==> config.mk <==
export PLATFORM = ihp-sg13g2
export DESIGN_NAME = binary_mac_acc_14
export DESIGN_NICKNAME = d
export VERILOG_FILES = /design/src/rtl/binary_mul_pkg.sv /design/src/rtl/sat_add.sv /design/src/rtl/binary_mac_acc_14.sv
export SDC_FILE = /design/constraint.sdc
export NUM_CORES = 1
export LEC_CHECK = 0
export BUFFER_PORTS_ARGS = -buffer_cell sg13g2_buf_2
export CAP_MARGIN = 20
export CORE_ASPECT_RATIO = 0.6
export CORE_MARGIN = 25
export CORE_UTILIZATION = 64
export DETAILED_ROUTE_END_ITERATION = 10
export GPL_TIMING_DRIVEN = 0
export PLACE_DENSITY = 0.95
export SETUP_SLACK_MARGIN = 0.3
export SYNTH_ARGS = -nofsm -noshare
export SYNTH_HDL_FRONTEND = slang
export SYNTH_SLANG_ARGS = --single-unit
==> constraint.sdc <==
create_clock -name clk -period 3.1 [get_ports clk]
set_input_delay 0.31 -clock clk [delete_from_list [all_inputs] [get_ports clk]]
set_output_delay 0.31 -clock clk [all_outputs]
set_load 0.02 [all_outputs]
==> src/rtl/binary_mul_pkg.sv <==
// Shared definitions for the 14x14 multiply/accumulate datapath.
package binary_mul_pkg;
    localparam int OPND_W = 14;
    localparam int PROD_W = 28;

    typedef enum logic [0:0] {
        IDLE = 1'b0,
        ACC  = 1'b1
    } state_e;
endpackage

==> src/rtl/sat_add.sv <==
// Unsigned saturating adder: clamps to all-ones and flags when the true sum needs an extra bit.
module sat_add #(
    parameter int W = 36
) (
    input  logic [W-1:0] a,
    input  logic [W-1:0] b,
    output logic [W-1:0] sum,
    output logic         ovf
);
    logic [W:0] full;

    always_comb begin
        full = {1'b0, a} + {1'b0, b};
        ovf  = full[W];
        sum  = full[W] ? {W{1'b1}} : full[W-1:0];
    end
endmodule

==> src/rtl/binary_mac_acc_14.sv <==
// Frame accumulator for 28-bit products: sums beats until p_last or MAX_LEN, then publishes
// the saturated sum, beat count and status with a one-cycle acc_valid pulse.
module binary_mac_acc_14
    import binary_mul_pkg::*;
#(
    parameter  int ACC_W   = 36,
    parameter  int MAX_LEN = 256,
    localparam int CNT_W   = $clog2(MAX_LEN + 1)
) (
    input  logic              clk,
    input  logic              rst_n,
    input  logic              en,
    input  logic [PROD_W-1:0] p_in,
    input  logic              p_valid,
    input  logic              p_last,
    output logic [ACC_W-1:0]  acc_out,
    output logic              acc_valid,
    output logic [CNT_W-1:0]  count_out,
    output logic              overflow,
    output logic              len_err
);
    localparam logic [CNT_W-1:0] MAX_CNT = CNT_W'(MAX_LEN);

    state_e             state_q, state_d;
    logic [ACC_W-1:0]   acc_q, acc_d;
    logic [CNT_W-1:0]   cnt_q, cnt_d;
    logic               ovf_q, ovf_d;
    logic [ACC_W-1:0]   acc_out_q, acc_out_d;
    logic [CNT_W-1:0]   count_out_q, count_out_d;
    logic               overflow_q, overflow_d;
    logic               len_err_q, len_err_d;
    logic               acc_valid_q, acc_valid_d;

    // A beat arriving in IDLE starts from an empty frame, so the running state is masked off.
    logic               open;
    logic [ACC_W-1:0]   base_acc;
    logic [ACC_W-1:0]   sum;
    logic               sum_ovf;
    logic [CNT_W-1:0]   new_cnt;
    logic               new_ovf;

    assign open     = (state_q == ACC);
    assign base_acc = open ? acc_q : '0;
    assign new_cnt  = (open ? cnt_q : '0) + 1'b1;
    assign new_ovf  = (open & ovf_q) | sum_ovf;

    sat_add #(.W(ACC_W)) u_sat_add (
        .a   (base_acc),
        .b   (ACC_W'(p_in)),
        .sum (sum),
        .ovf (sum_ovf)
    );

    always_comb begin
        state_d     = state_q;
        acc_d       = acc_q;
        cnt_d       = cnt_q;
        ovf_d       = ovf_q;
        acc_out_d   = acc_out_q;
        count_out_d = count_out_q;
        overflow_d  = overflow_q;
        len_err_d   = len_err_q;
        acc_valid_d = acc_valid_q;
        if (en) begin
            acc_valid_d = 1'b0;
            if (p_valid) begin
                if (p_last || (new_cnt == MAX_CNT)) begin
                    acc_out_d   = sum;
                    count_out_d = new_cnt;
                    overflow_d  = new_ovf;
                    len_err_d   = ~p_last;
                    acc_valid_d = 1'b1;
                    state_d     = IDLE;
                    acc_d       = '0;
                    cnt_d       = '0;
                    ovf_d       = 1'b0;
                end else begin
                    state_d = ACC;
                    acc_d   = sum;
                    cnt_d   = new_cnt;
                    ovf_d   = new_ovf;
                end
            end
        end
    end

    always_ff @(posedge clk or negedge rst_n) begin
        if (!rst_n) begin
            state_q     <= IDLE;
            acc_q       <= '0;
            cnt_q       <= '0;
            ovf_q       <= 1'b0;
            acc_out_q   <= '0;
            count_out_q <= '0;
            overflow_q  <= 1'b0;
            len_err_q   <= 1'b0;
            acc_valid_q <= 1'b0;
        end else begin
            state_q     <= state_d;
            acc_q       <= acc_d;
            cnt_q       <= cnt_d;
            ovf_q       <= ovf_d;
            acc_out_q   <= acc_out_d;
            count_out_q <= count_out_d;
            overflow_q  <= overflow_d;
            len_err_q   <= len_err_d;
            acc_valid_q <= acc_valid_d;
        end
    end

    assign acc_out   = acc_out_q;
    assign count_out = count_out_q;
    assign overflow  = overflow_q;
    assign len_err   = len_err_q;
    assign acc_valid = acc_valid_q;
endmodule
# --- Yosys cells after proc, flatten, opt, wreduce, memory -nomap -nowiden ---
# Cells that the tools add are included.
word_totals:
  ff_bits: 95
  inputBits: 33
  output_inout_bits: 48
op_classes:
  addsub: 2
  eq_ne: 1
  n_mux: 9
  n_bitwise: 3
  reduce_logical: 3
op_table:
  columns: ["op", "count"]
  rows:
  - ["$mux 36", 3]
  - ["$add 36x28->37", 1]
  - ["$mux 9", 2]
  - ["$add 9x1->9 const B", 1]
  - ["$eq 9x9->1 const B", 1]
  - ["$mux 1", 4]
  - ["$reduce_and 3->1", 1]
  - ["$reduce_and 2->1", 1]
  - ["$and 1x1->1", 1]
  - ["$logic_or 1x1->1", 1]
  - ["$not 1->1", 1]
  - ["$or 1x1->1", 1]

# --- Logic depth before layout (Yosys ltp) ---
# Gate-level depths: netlist of the first run.
logic_depth:
  word_depth: 6
  ltp_mapped: 16
  ltp_nobuf: 11

# --- Cells and area by module ---
# Synthesis of the first run repeated with hierarchy kept, for this count alone.
unflattened:
  hier_cells: 746
  hier_area_um2: 11292.7
modules_own_cells:
  columns: ["mod", "n_inst", "cells_per_inst", "area_per_inst_um2"]
  rows:
  - ["binary_mac_acc_14", 1, 394, 7754.7]
  - ["sat_add", 1, 352, 3538.0]

# --- Worst setup path after synthesis of the first run ---
# No wires, ideal clock.
synth_path:
  path_type: "input port to flip-flop"
  start: "in p_in[3]"
  end: "reg acc_q[0]"
  setup_ns: 0.127
  arrival_ns: 1.992
  path_slack_ns: 0.981
  cell_stages: 15
  cell_sequence: "and2_1 -> nor4_2 -> a221oi_1 -> nand3b_1 -> buf_4 -> or3_1 -> nand3_1 -> buf_8 -> and3_2 -> o21ai_1 -> buf_4 -> nor3_2 -> buf_4 -> o21ai_1 -> a22oi_1"
synth_via:
  elab_chain_len: 3
synth_lines:
  columns: ["element", "line", "source"]
  rows:
  - ["from (decl)", "binary_mac_acc_14.sv:13", "input logic [PROD_W-1:0] p_in,"]
  - ["$add 36x28->37", "sat_add.sv:13", "full = {1'b0, a} + {1'b0, b};"]
  - ["$mux 36", "sat_add.sv:15", "sum = full[W] ? {W{1'b1}} : full[W-1:0];"]
  - ["$mux 36", "binary_mac_acc_14.sv:67", "if (p_last || (new_cnt == MAX_CNT)) begin"]
  - ["to (signal assigned)", "binary_mac_acc_14.sv:90", "acc_q <= '0;"]
  - ["to (signal assigned)", "binary_mac_acc_14.sv:100", "acc_q <= acc_d;"]
  - ["to (decl)", "binary_mac_acc_14.sv:25", "logic [ACC_W-1:0] acc_q, acc_d;"]
# Every way passes these cells.
# A chain may end at the register's enable or synchronous reset.

# --- Worst setup path in the final report of the first run ---
layout_path:
  start: "reg state_q, in the netlist open"
  end: "reg acc_out_q[3], in the netlist acc_out[3]"
layout_via:
  elab_chain_len: 5
layout_lines:
  columns: ["element", "line", "source"]
  rows:
  - ["from (decl)", "binary_mac_acc_14.sv:24", "state_e state_q, state_d;"]
  - ["from (signal assigned)", "binary_mac_acc_14.sv:99", "state_q <= state_d;"]
  - ["$mux 9", "binary_mac_acc_14.sv:44", "assign new_cnt = (open ? cnt_q : '0) + 1'b1;"]
  - ["$add 9x1->9", "binary_mac_acc_14.sv:44", null]
  - ["$eq 9x9->1", "binary_mac_acc_14.sv:67", null]
  - ["$logic_or 1x1->1", "binary_mac_acc_14.sv:67", null]
  - ["$reduce_and 3->1 (no line)", null, null]
  - ["to (signal assigned)", "binary_mac_acc_14.sv:103", "acc_out_q <= acc_out_d;"]
  - ["to (decl)", "binary_mac_acc_14.sv:28", "logic [ACC_W-1:0] acc_out_q, acc_out_d;"]
# Several ways; a longest one is shown, not always the timed one.

==> run_results.csv, run 1 <==
group,metric,value,unit
final_layout,fill_cells,741,
die,row_count,27,
clock_network,cts_max_path_buffers,2,
detailed_routing,drt-metal2-wl,13000,um
setup_path,arrival,2.86,ns
die,nWellTaps,0,
clock_network,cts_tree,"built",
final_layout,final_common_cell,"o21ai_1",
die,dieArea,34400,sq um
final_layout,multi_input_area,6020,sq um
pwr,powerDensity,291,nW/um^2
sta,hold_viol,0,
final_layout,final_nets,1012,
logic_synthesis,yosys_register_bits,95,
clock_network,postCtsHoldBufs,0,
detailed_routing,num_vias,6743,
min_path,min_path_type,"in -> reg",
global_routing,antenna_found_initial,0,
detailed_routing,drt_pass1_iterations,5,
logic_synthesis,yosysSeqAreaShare,0.404,
sta,maxSlewViolCount,0,
setup_path,crit_path_start_kind,"register",
clock_network,cts_sinks,95,
setup_path,crit_required,3.26,ns
sta,clock.fmax,0.371,GHz
logic_synthesis,syn_nets,853,
place,place.gp.congestion,0.492,
outcome,status,"finished, violations left",
setup_path,r2r-end,"acc_out[3]",
sta,tightest_slew,0.623,ns
logic_synthesis,synth.distinct_cells,36,
setup_path,endpoint_kind,"register",
sta,setup_viol,0,
final_layout,ff_latch_area,4650,sq um
clock_network,numCtsBuffers,17,
place,hpwl,23200,um
place,port_buffers,67,
setup_path,reg2reg_depth,19,
logic_synthesis,syn_area_per_cell,14.1,sq um
detailed_routing,wl_metal3,14300,um
setup_path,r2r_slack,0.40,ns
detailed_routing,vias_per_cell,6.89,
final_layout,final_cell_mix,"o21ai_1 (128), nand2_1 (112), buf_1 (96)",
logic_synthesis,synthFlopType,"dfrbpq_1",
logic_synthesis,ys_warn_count,1,
sta,layout_min_cycle_time,2.70,ns
sta,fin_crit_sh,0.870,
detailed_routing,wire_per_inst,31.2,um
min_path,worstHoldStart,"en",
global_routing,grt_max_degree,17,
logic_synthesis,synthCells,820,
sta,rsz0062_at_grt,"no",
global_routing,grt_pass1_vias,6592,
die,die_y,154,um
detailed_routing,dr_wl_metal4,2670,um
clock_network,htree_levels,4,
detailed_routing,drt_iter0_drc,759,
die,start_util,0.655,
setup_path,worstSetupPathType,"reg -> reg",
clock_network,cts.reportedPaths.clkPinSlew,0.03,ns
place,place_ws,-0.549,ns
pwr,ir_worst_vdd,0.00489,V
global_routing,grtUsageTotal,0.115,
sta,drv_fanout,1,
outcome,failed_checks,"fanout limit",
clock_network,clock-root-buffer,"buf_8",
pwr,leakagePower,355,nW
min_path,worstHoldPathCells,2,
setup_path,worstPathMaxFanout,8,
final_layout,drive_above_1_share,0.145,
die,design.core.area,17600,sq um
min_path,hold_path_end,"acc_valid",
logic_synthesis,synthesis.area,11500,sq um
sta,setup_ws,0.403,ns
final_layout,n_antenna_cell,0,
job,maxCapViolCount,0,
final_layout,syn2layout_area_growth,17.6,%
setup_path,worstReg2RegStart,"open",
global_routing,overflow,0,
sta,whs,0.169,ns
detailed_routing,drc,0,
sta,slew_headroom,0.751,
die,ioPinCount,81,
detailed_routing,ant_nets,0,
final_layout,utilization,0.771,
clock_network,clock_latency,0.30,ns
sta,tns,0,ns
sta,finalClockSkew,0.00355,ns
pwr,total_power,3.94,mW
detailed_routing,routed_wirelength,30600,um
global_routing,grt_pass1_wl,46000,um
die,dieWidth,223,um
==> per-layer routing <==
metal   track usage  vias up  share of wire
Metal1            -     3177              -
Metal2        0.259     3067           0.43
Metal3        0.200      457           0.47
Metal4      0.00602       42          0.087
Metal5      0.00209        -          0.018
==> cells in the mapped netlist, types with 8 or more instances <==
cell      instances  area (sq um)
buf_1            48           348
inv_1            35           191
or2_1            13           118
xnor2_1          39           566
dfrbpq_1         95          4650
nand2_1         113           820
a21oi_1          56           508
and2_1           28           254
nand2b_1         14           127
and3_1            8           102
nand3_1          17           154
nor2b_1          16           145
o21ai_1         128          1160
nor3_1           18           163
xor2_1           20           290
buf_2            10          90.7
nor2_1           58           421
nand4_1          10           109
a22oi_1          25           271
a21o_1           19           241
==> how the worst max path moves through the flow <==
stage | cells past startpoint | to | slack (ns) | from
finish | 19 | acc_out[3] | 0.40 | open
global placement | 11 | cnt_q[3] | 0.51 | open
CTS | 17 | acc_q[0] | 0.31 | open
detailed placement | 18 | cnt_q[3] | -0.55 | open
global route | 19 | acc_out[3] | 0.29 | open
floorplan | 15 | acc_q[0] | 0.98 | p_in[3]
==> sequential cells by signal, indices dropped and copies added (netlist names) <==
register	flops
acc_out	36
acc_q	36
cnt_q	9
count_out	9
acc_valid	1
len_err	1
open	1
overflow	1
ovf_q	1
==> report_power, final <==
| group | switching, mW | total [mW] | internal [mW] |
|---|---|---|---|
| Combinational | 0.510 | 0.831 | 0.321 |
| Clock | 0.374 | 1.15 | 0.773 |
| Sequential | 0.0774 | 1.97 | 1.89 |
==> metrics by stage <==
step                      cell area, sq um  std cells
after floorplan                      11500        820
after global placement               12100        887
after detailed placement             12600        951
after CTS                            13500        973
after global routing                 13600        978
final                                13600        978
==> area by class of cell <==
type                            count  share of cell area
Clock buffer                       17              0.0553
Timing Repair Buffer              140              0.0921
Sequential cell                    95               0.343
Buffer                             69              0.0502
Clock inverter                      1            0.000402
Multi-Input combinational cell    621               0.444
Inverter                           35              0.0142
==> what timing repair did <==
action | in CTS | in global routing
setup buffers | 4 | 5
resized for setup | 22 | 18
pin swaps | 2 | 5
setup endpoints to repair | 92 | 78
==> critical path: stages (launching register included) <==
cell	delay [ns]
dfrbpq_1	0.21
buf_16	0.09
buf_4	0.12
buf_4	0.13
buf_4	0.14
and4_2	0.22
and3_1	0.13
buf_2	0.11
and4_1	0.19
buf_2	0.11
inv_1	0.04
nor3_2	0.14
o21ai_1	0.10
buf_2	0.11
buf_2	0.15
buf_2	0.12
buf_4	0.11
buf_4	0.10
buf_4	0.11
o21ai_1	0.11
==> kinds of logic (layout without fill, tap and decap cells) <==
group           count (synthesis)  after routing  share of synthesized area
xor+xnor                       59             59                     0.0743
compound gates                236            236                      0.199
mux                             7              7                     0.0110
flops                          95             95                      0.404
buf+inv                       104            262                     0.0743
simple gates                  319            319                      0.237
(Power assumes the default switching activity.)
==> inputs of run 2 (changes only) <==
Settings changed: ABC_AREA from default to 1, BUFFER_PORTS_ARGS -buffer_cell sg13g2_buf_2 to default, CORE_UTILIZATION 64 to 65, DONT_BUFFER_PORTS from default to 1.
==> run_results.csv, run 2 <==
group,metric,value,unit
logic_synthesis,syn_nets,692,
setup_path,crit_required,3.28,ns
die,design.core.area,14400,sq um
global_routing,antenna_found_initial,0,
place,port_buffers,0,
die,row_count,24,
sta,slew_headroom,0.885,
sta,whs,0.0999,ns
place,hpwl,16000,um
clock_network,cts.reportedPaths.clkPinSlew,0.03,ns
clock_network,cts_max_path_buffers,2,
logic_synthesis,synthFlopType,"dfrbpq_1",
pwr,leakagePower,259,nW
detailed_routing,drt_pass1_iterations,5,
detailed_routing,vias_per_cell,6.75,
detailed_routing,routed_wirelength,25200,um
sta,drv_fanout,1,
global_routing,grt_pass1_wl,37200,um
logic_synthesis,yosys_register_bits,95,
detailed_routing,drt_iter0_drc,515,
sta,layout_min_cycle_time,3.56,ns
setup_path,crit_family,"buffers and inverters",
global_routing,grtUsageTotal,0.105,
die,dieWidth,209,um
global_routing,overflow,0,
logic_synthesis,synthCells,659,
logic_synthesis,yosysSeqAreaShare,0.472,
final_layout,fill_cells,479,
logic_synthesis,yosysTopAreaCellShare,0.472,
detailed_routing,drc,0,
global_routing,grt_pass1_vias,5300,
logic_synthesis,ys_warn_count,1,
clock_network,cts_tree,"built",
setup_path,crit_path_start_kind,"register",
sta,tightest_slew,0.287,ns
die,die_y,145,um
sta,setup_viol,74,
die,start_util,0.687,
logic_synthesis,syn_area_per_cell,15.0,sq um
clock_network,clock-root-buffer,"buf_8",
die,ioPinCount,81,
logic_synthesis,synthesis.area,9870,sq um
sta,finalClockSkew,0.00520,ns
sta,rsz0062_at_grt,"yes",
outcome,failed_checks,"fanout limit, setup timing",
clock_network,cts_sinks,95,
logic_synthesis,synth_commonest_cells,"nand2_1 (142), dfrbpq_1 (95), inv_1 (81)",
final_layout,final_common_cell,"buf_1",
pwr,ir_worst_vdd,0.00669,V
final_layout,final_nets,833,
clock_network,numCtsBuffers,17,
setup_path,crit_buf_inv,38,
sta,hold_viol,0,
job,maxCapViolCount,0,
clock_network,htree_levels,4,
setup_path,worstSetupPathType,"reg -> reg",
setup_path,worstPathMaxFanout,4,
sta,setup_ws,-0.460,ns
sta,maxSlewViolCount,0,
pwr,powerDensity,345,nW/um^2
place,place_ws,-0.296,ns
global_routing,grt_max_degree,96,
die,dieArea,30400,sq um
logic_synthesis,synthMostInstantiatedCell,"nand2_1",
clock_network,clock_latency,0.30,ns
min_path,min_path_type,"in -> reg",
setup_path,arrival,3.74,ns
logic_synthesis,yosys.area.top_type,"dfrbpq_1",
final_layout,syn2layout_area_growth,21.5,%
setup_path,endpoint_kind,"register",
final_layout,drive_above_1_share,0.173,
sta,clock.fmax,0.281,GHz
final_layout,final_cell_mix,"buf_1 (109), nand2_1 (107), dfrbpq_1 (94)",
detailed_routing,ant_nets,0,
outcome,status,"finished, violations left",
place,postPlaceCellArea,10100,sq um
final_layout,design_area,12000,sq um
logic_synthesis,synth.distinct_cells,26,
setup_path,cpPeakStageDelay,0.21,ns
setup_path,crit_top_cell,"buf_1",
detailed_routing,wire_per_inst,31.5,um
setup_path,critPathSlowestCell,"dfrbpq_2",
logic_synthesis,synth_area_leaders,"dfrbpq_1 (47%), nand2_1 (10%), mux2_1 (6.8%)",
sta,fin_crit_sh,1.15,
place,place.gp.congestion,0.489,
final_layout,n_antenna_cell,0,
detailed_routing,num_vias,5394,
die,nWellTaps,0,
## run 2: power breakdown
group,internal [mW],switching (mW)
clock network,0.773,0.366
registers,2.03,0.240
logic,0.333,0.396
## run 2: worst reg2reg max path, delay by kind of cell, from the launching register on
| family | cells | stage delay (ns) |
|---|---|---|
| and+or+nand+nor | 2 | 0.17 |
| xor gates and xnor gates | 1 | 0.09 |
| AOI/OAI and AO/OA | 1 | 0.20 |
| buffers and inverters | 38 | 2.64 |
| muxes | 1 | 0.12 |
| DFF | 1 | 0.21 |
## run 2: logic make-up (layout without fill, tap and decap cells)
family          after synthesis  after routing  share of synthesized area
flops                        95             95                      0.472
mux                          37             37                     0.0680
xor+xnor                     35             35                     0.0515
compound gates               96             96                     0.0901
buf+inv                     108            248                     0.0754
simple gates                288            288                      0.243
## run 2: per-layer routing
metal	wire length, um	vias up	track usage
Metal1	-	2457	-
Metal2	11600	2509	0.245
Metal3	10900	417	0.169
Metal4	2570	11	0.0146
Metal5	103	-	0
## run 2: through the flow
stage	utilization	TNS, ns	power, mW	std cells
detailed placement	0.699	-12.91	2.85	684
global route	0.835	-27.49	4.28	799
CTS	0.817	0	4.05	784
global placement	0.687	0	2.79	659
floorplan	-	0	2.67	659
finish	0.835	-13.29	4.14	799
## run 2: repair_timing
item / 4_1_cts / 5_1_grt
pin swaps: 5 / 7
endpoints found under the setup margin: 81 / 93
setup buffers: 82 / 15
endpoints found under the hold margin: 0 / 0
hold buffers: 0 / 0
gates resized for setup: 53 / 39
## run 2: layout make-up
cell class                 count  area, sq um  area share
buffer                        27          377      0.0315
clock buffer                  17          749      0.0625
clock inverter                 1         5.44    0.000454
inverter                      81          441      0.0368
multi-input combinational    456         4620       0.385
sequential                    95         4660       0.388
timing repair buffer         122         1140      0.0952
## run 2: worst paths after layout
check / startpoint / end / slack, ns / cells after the start
min: en / acc_valid / 0.1 / 1
max reg2reg: open / acc_out[2] / -0.46 / 43
max in group asynchronous: rst_n / acc_q[28] / 2.92 / 0
min in group asynchronous: rst_n / count_out[6] / 0.12 / 0
min reg2reg: acc_q[9] / acc_q[9] / 0.30 / 2
max: open / acc_out[2] / -0.46 / 43
==> inputs of run 3 (changes only) <==
Settings changed: CAP_MARGIN 20 to default, CORE_UTILIZATION 65 to 45, GPL_ROUTABILITY_DRIVEN from default to 0, PLACE_DENSITY 0.95 to 0.73.
==> run_results.csv, run 3 (same netlist as run 2, synthesis figures left out) <==
group,metric,value,unit
detailed_routing,vias_per_cell,6.09,
clock_network,cts_max_path_buffers,2,
setup_path,crit_path_start_kind,"register",
die,die_y,165,um
place,hpwl,16300,um
place,dpl.cell_count,684,
job,maxCapViolCount,0,
detailed_routing,ant_nets,0,
clock_network,numCtsBuffers,17,
pwr,powerDensity,325,nW/um^2
setup_path,r2r_slack,-0.46,ns
die,row_count,29,
min_path,min_path_type,"in -> reg",
final_layout,n_antenna_cell,0,
sta,fin_crit_sh,1.15,
final_layout,fill_cells,1011,
final_layout,final_cell_mix,"buf_1 (187), nand2_2 (97), dfrbpq_1 (94)",
clock_network,htree_levels,4,
sta,maxSlewViolCount,0,
detailed_routing,wire_per_inst,28.5,um
global_routing,grtUsageTotal,0.0868,
global_routing,grt_pass1_wl,39000,um
pwr,total_power,4.24,mW
global_routing,overflow,0,
setup_path,crit_family,"buffers and inverters",
sta,drv_fanout,1,
detailed_routing,num_vias,5516,
global_routing,antenna_found_initial,0,
sta,setup_viol,74,
detailed_routing,drt_pass1_iterations,5,
sta,hold_viol,0,
final_layout,instances_no_fill,906,
sta,clock.fmax,0.281,GHz
setup_path,critPathSlowestCell,"dfrbpq_2",
detailed_routing,routed_wirelength,25800,um
setup_path,endpoint_kind,"register",
setup_path,crit_required,3.28,ns
outcome,status,"finished, violations left",
clock_network,cts_tree,"built",
pwr,leakagePower,600,nW
final_layout,final_nets,940,
clock_network,clock-root-buffer,"buf_8",
clock_network,cts_sinks,95,
final_layout,multi_input_area,4690,sq um
setup_path,cpPeakStageDelay,0.20,ns
die,dieWidth,241,um
setup_path,crit_top_cell,"buf_1",
place,port_buffers,0,
die,ioPinCount,81,
die,design.core.area,20900,sq um
detailed_routing,drc,0,
die,dieArea,39700,sq um
die,nWellTaps,0,
sta,slew_headroom,0.877,
global_routing,grt_pass1_vias,5444,
global_routing,grt_max_degree,96,
sta,tightest_slew,0.307,ns
final_layout,drive_above_1_share,0.205,
sta,tns,-14.81,ns
clock_network,clock_latency,0.30,ns
sta,setup_ws,-0.458,ns
setup_path,crit_buf_inv,32,
sta,rsz0062_at_grt,"yes",
setup_path,worstPathMaxFanout,3,
final_layout,syn2layout_area_growth,32.2,%
die,start_util,0.472,
final_layout,ff_latch_area,4660,sq um
clock_network,cts.reportedPaths.clkPinSlew,0.03,ns
final_layout,final_common_cell,"buf_1",
detailed_routing,drt_iter0_drc,547,
sta,finalClockSkew,0.00800,ns
setup_path,arrival,3.74,ns
outcome,failed_checks,"fanout limit, setup timing",
setup_path,worstSetupPathType,"reg -> reg",
sta,layout_min_cycle_time,3.56,ns
pwr,ir_worst_vdd,0.00369,V
==> run 3: what timing repair did <==
item	CTS	global route
resized for setup	89	55
setup buffers	192	12
hold buffers	0	0
setup endpoints to repair	82	93
pin swaps	22	21
==> run 3: metrics by stage <==
stage / worst slack (ns) / hold WS [ns] / util / instance area (sq um)
after floorplan: 0.554 / 0.277 / - / 9870
after global placement: 0.199 / 0.287 / 0.472 / 9870
after detailed placement: -0.323 / 0.290 / 0.481 / 10100
after CTS: 0.101 / 0.0821 / 0.611 / 12800
after global routing: -0.613 / 0.0826 / 0.625 / 13000
final: -0.458 / 0.0964 / 0.625 / 13000
==> run 3: metal layers <==
layer	wire length (um)	up-vias	part of all wire	GRT usage
Metal2	12400	2501	0.48	0.209
Metal5	54	-	0.0021	0
Metal4	2110	8	0.082	0.00922
Metal3	11300	332	0.44	0.138
Metal1	-	2675	-	-
==> run 3: worst paths after layout <==
path / depth (start not counted) / from / to
max in group asynchronous: 0 / rst_n / acc_q[20]
hold / removal: 1 / p_last / len_err
hold reg to reg: 2 / acc_q[8] / acc_q[8]
setup / recovery: 43 / open / acc_out[6]
min in group asynchronous: 0 / rst_n / acc_q[3]
setup reg to reg: 43 / open / acc_out[6]
==> run 3: power by group <==
group | internal [mW] | switching (mW)
sequential | 2.03 | 0.230
clock | 0.773 | 0.372
combinational | 0.418 | 0.422
total | 3.22 | 1.02
==> run 3: area by class of cell <==
class                   count  share of cell area
multi-input cells         456               0.359
inverters                  81              0.0338
plain buffers              27              0.0292
clock buffers              17              0.0574
repair buffers            229               0.163
clock inverters             1            0.000417
flip-flops and latches     95               0.357
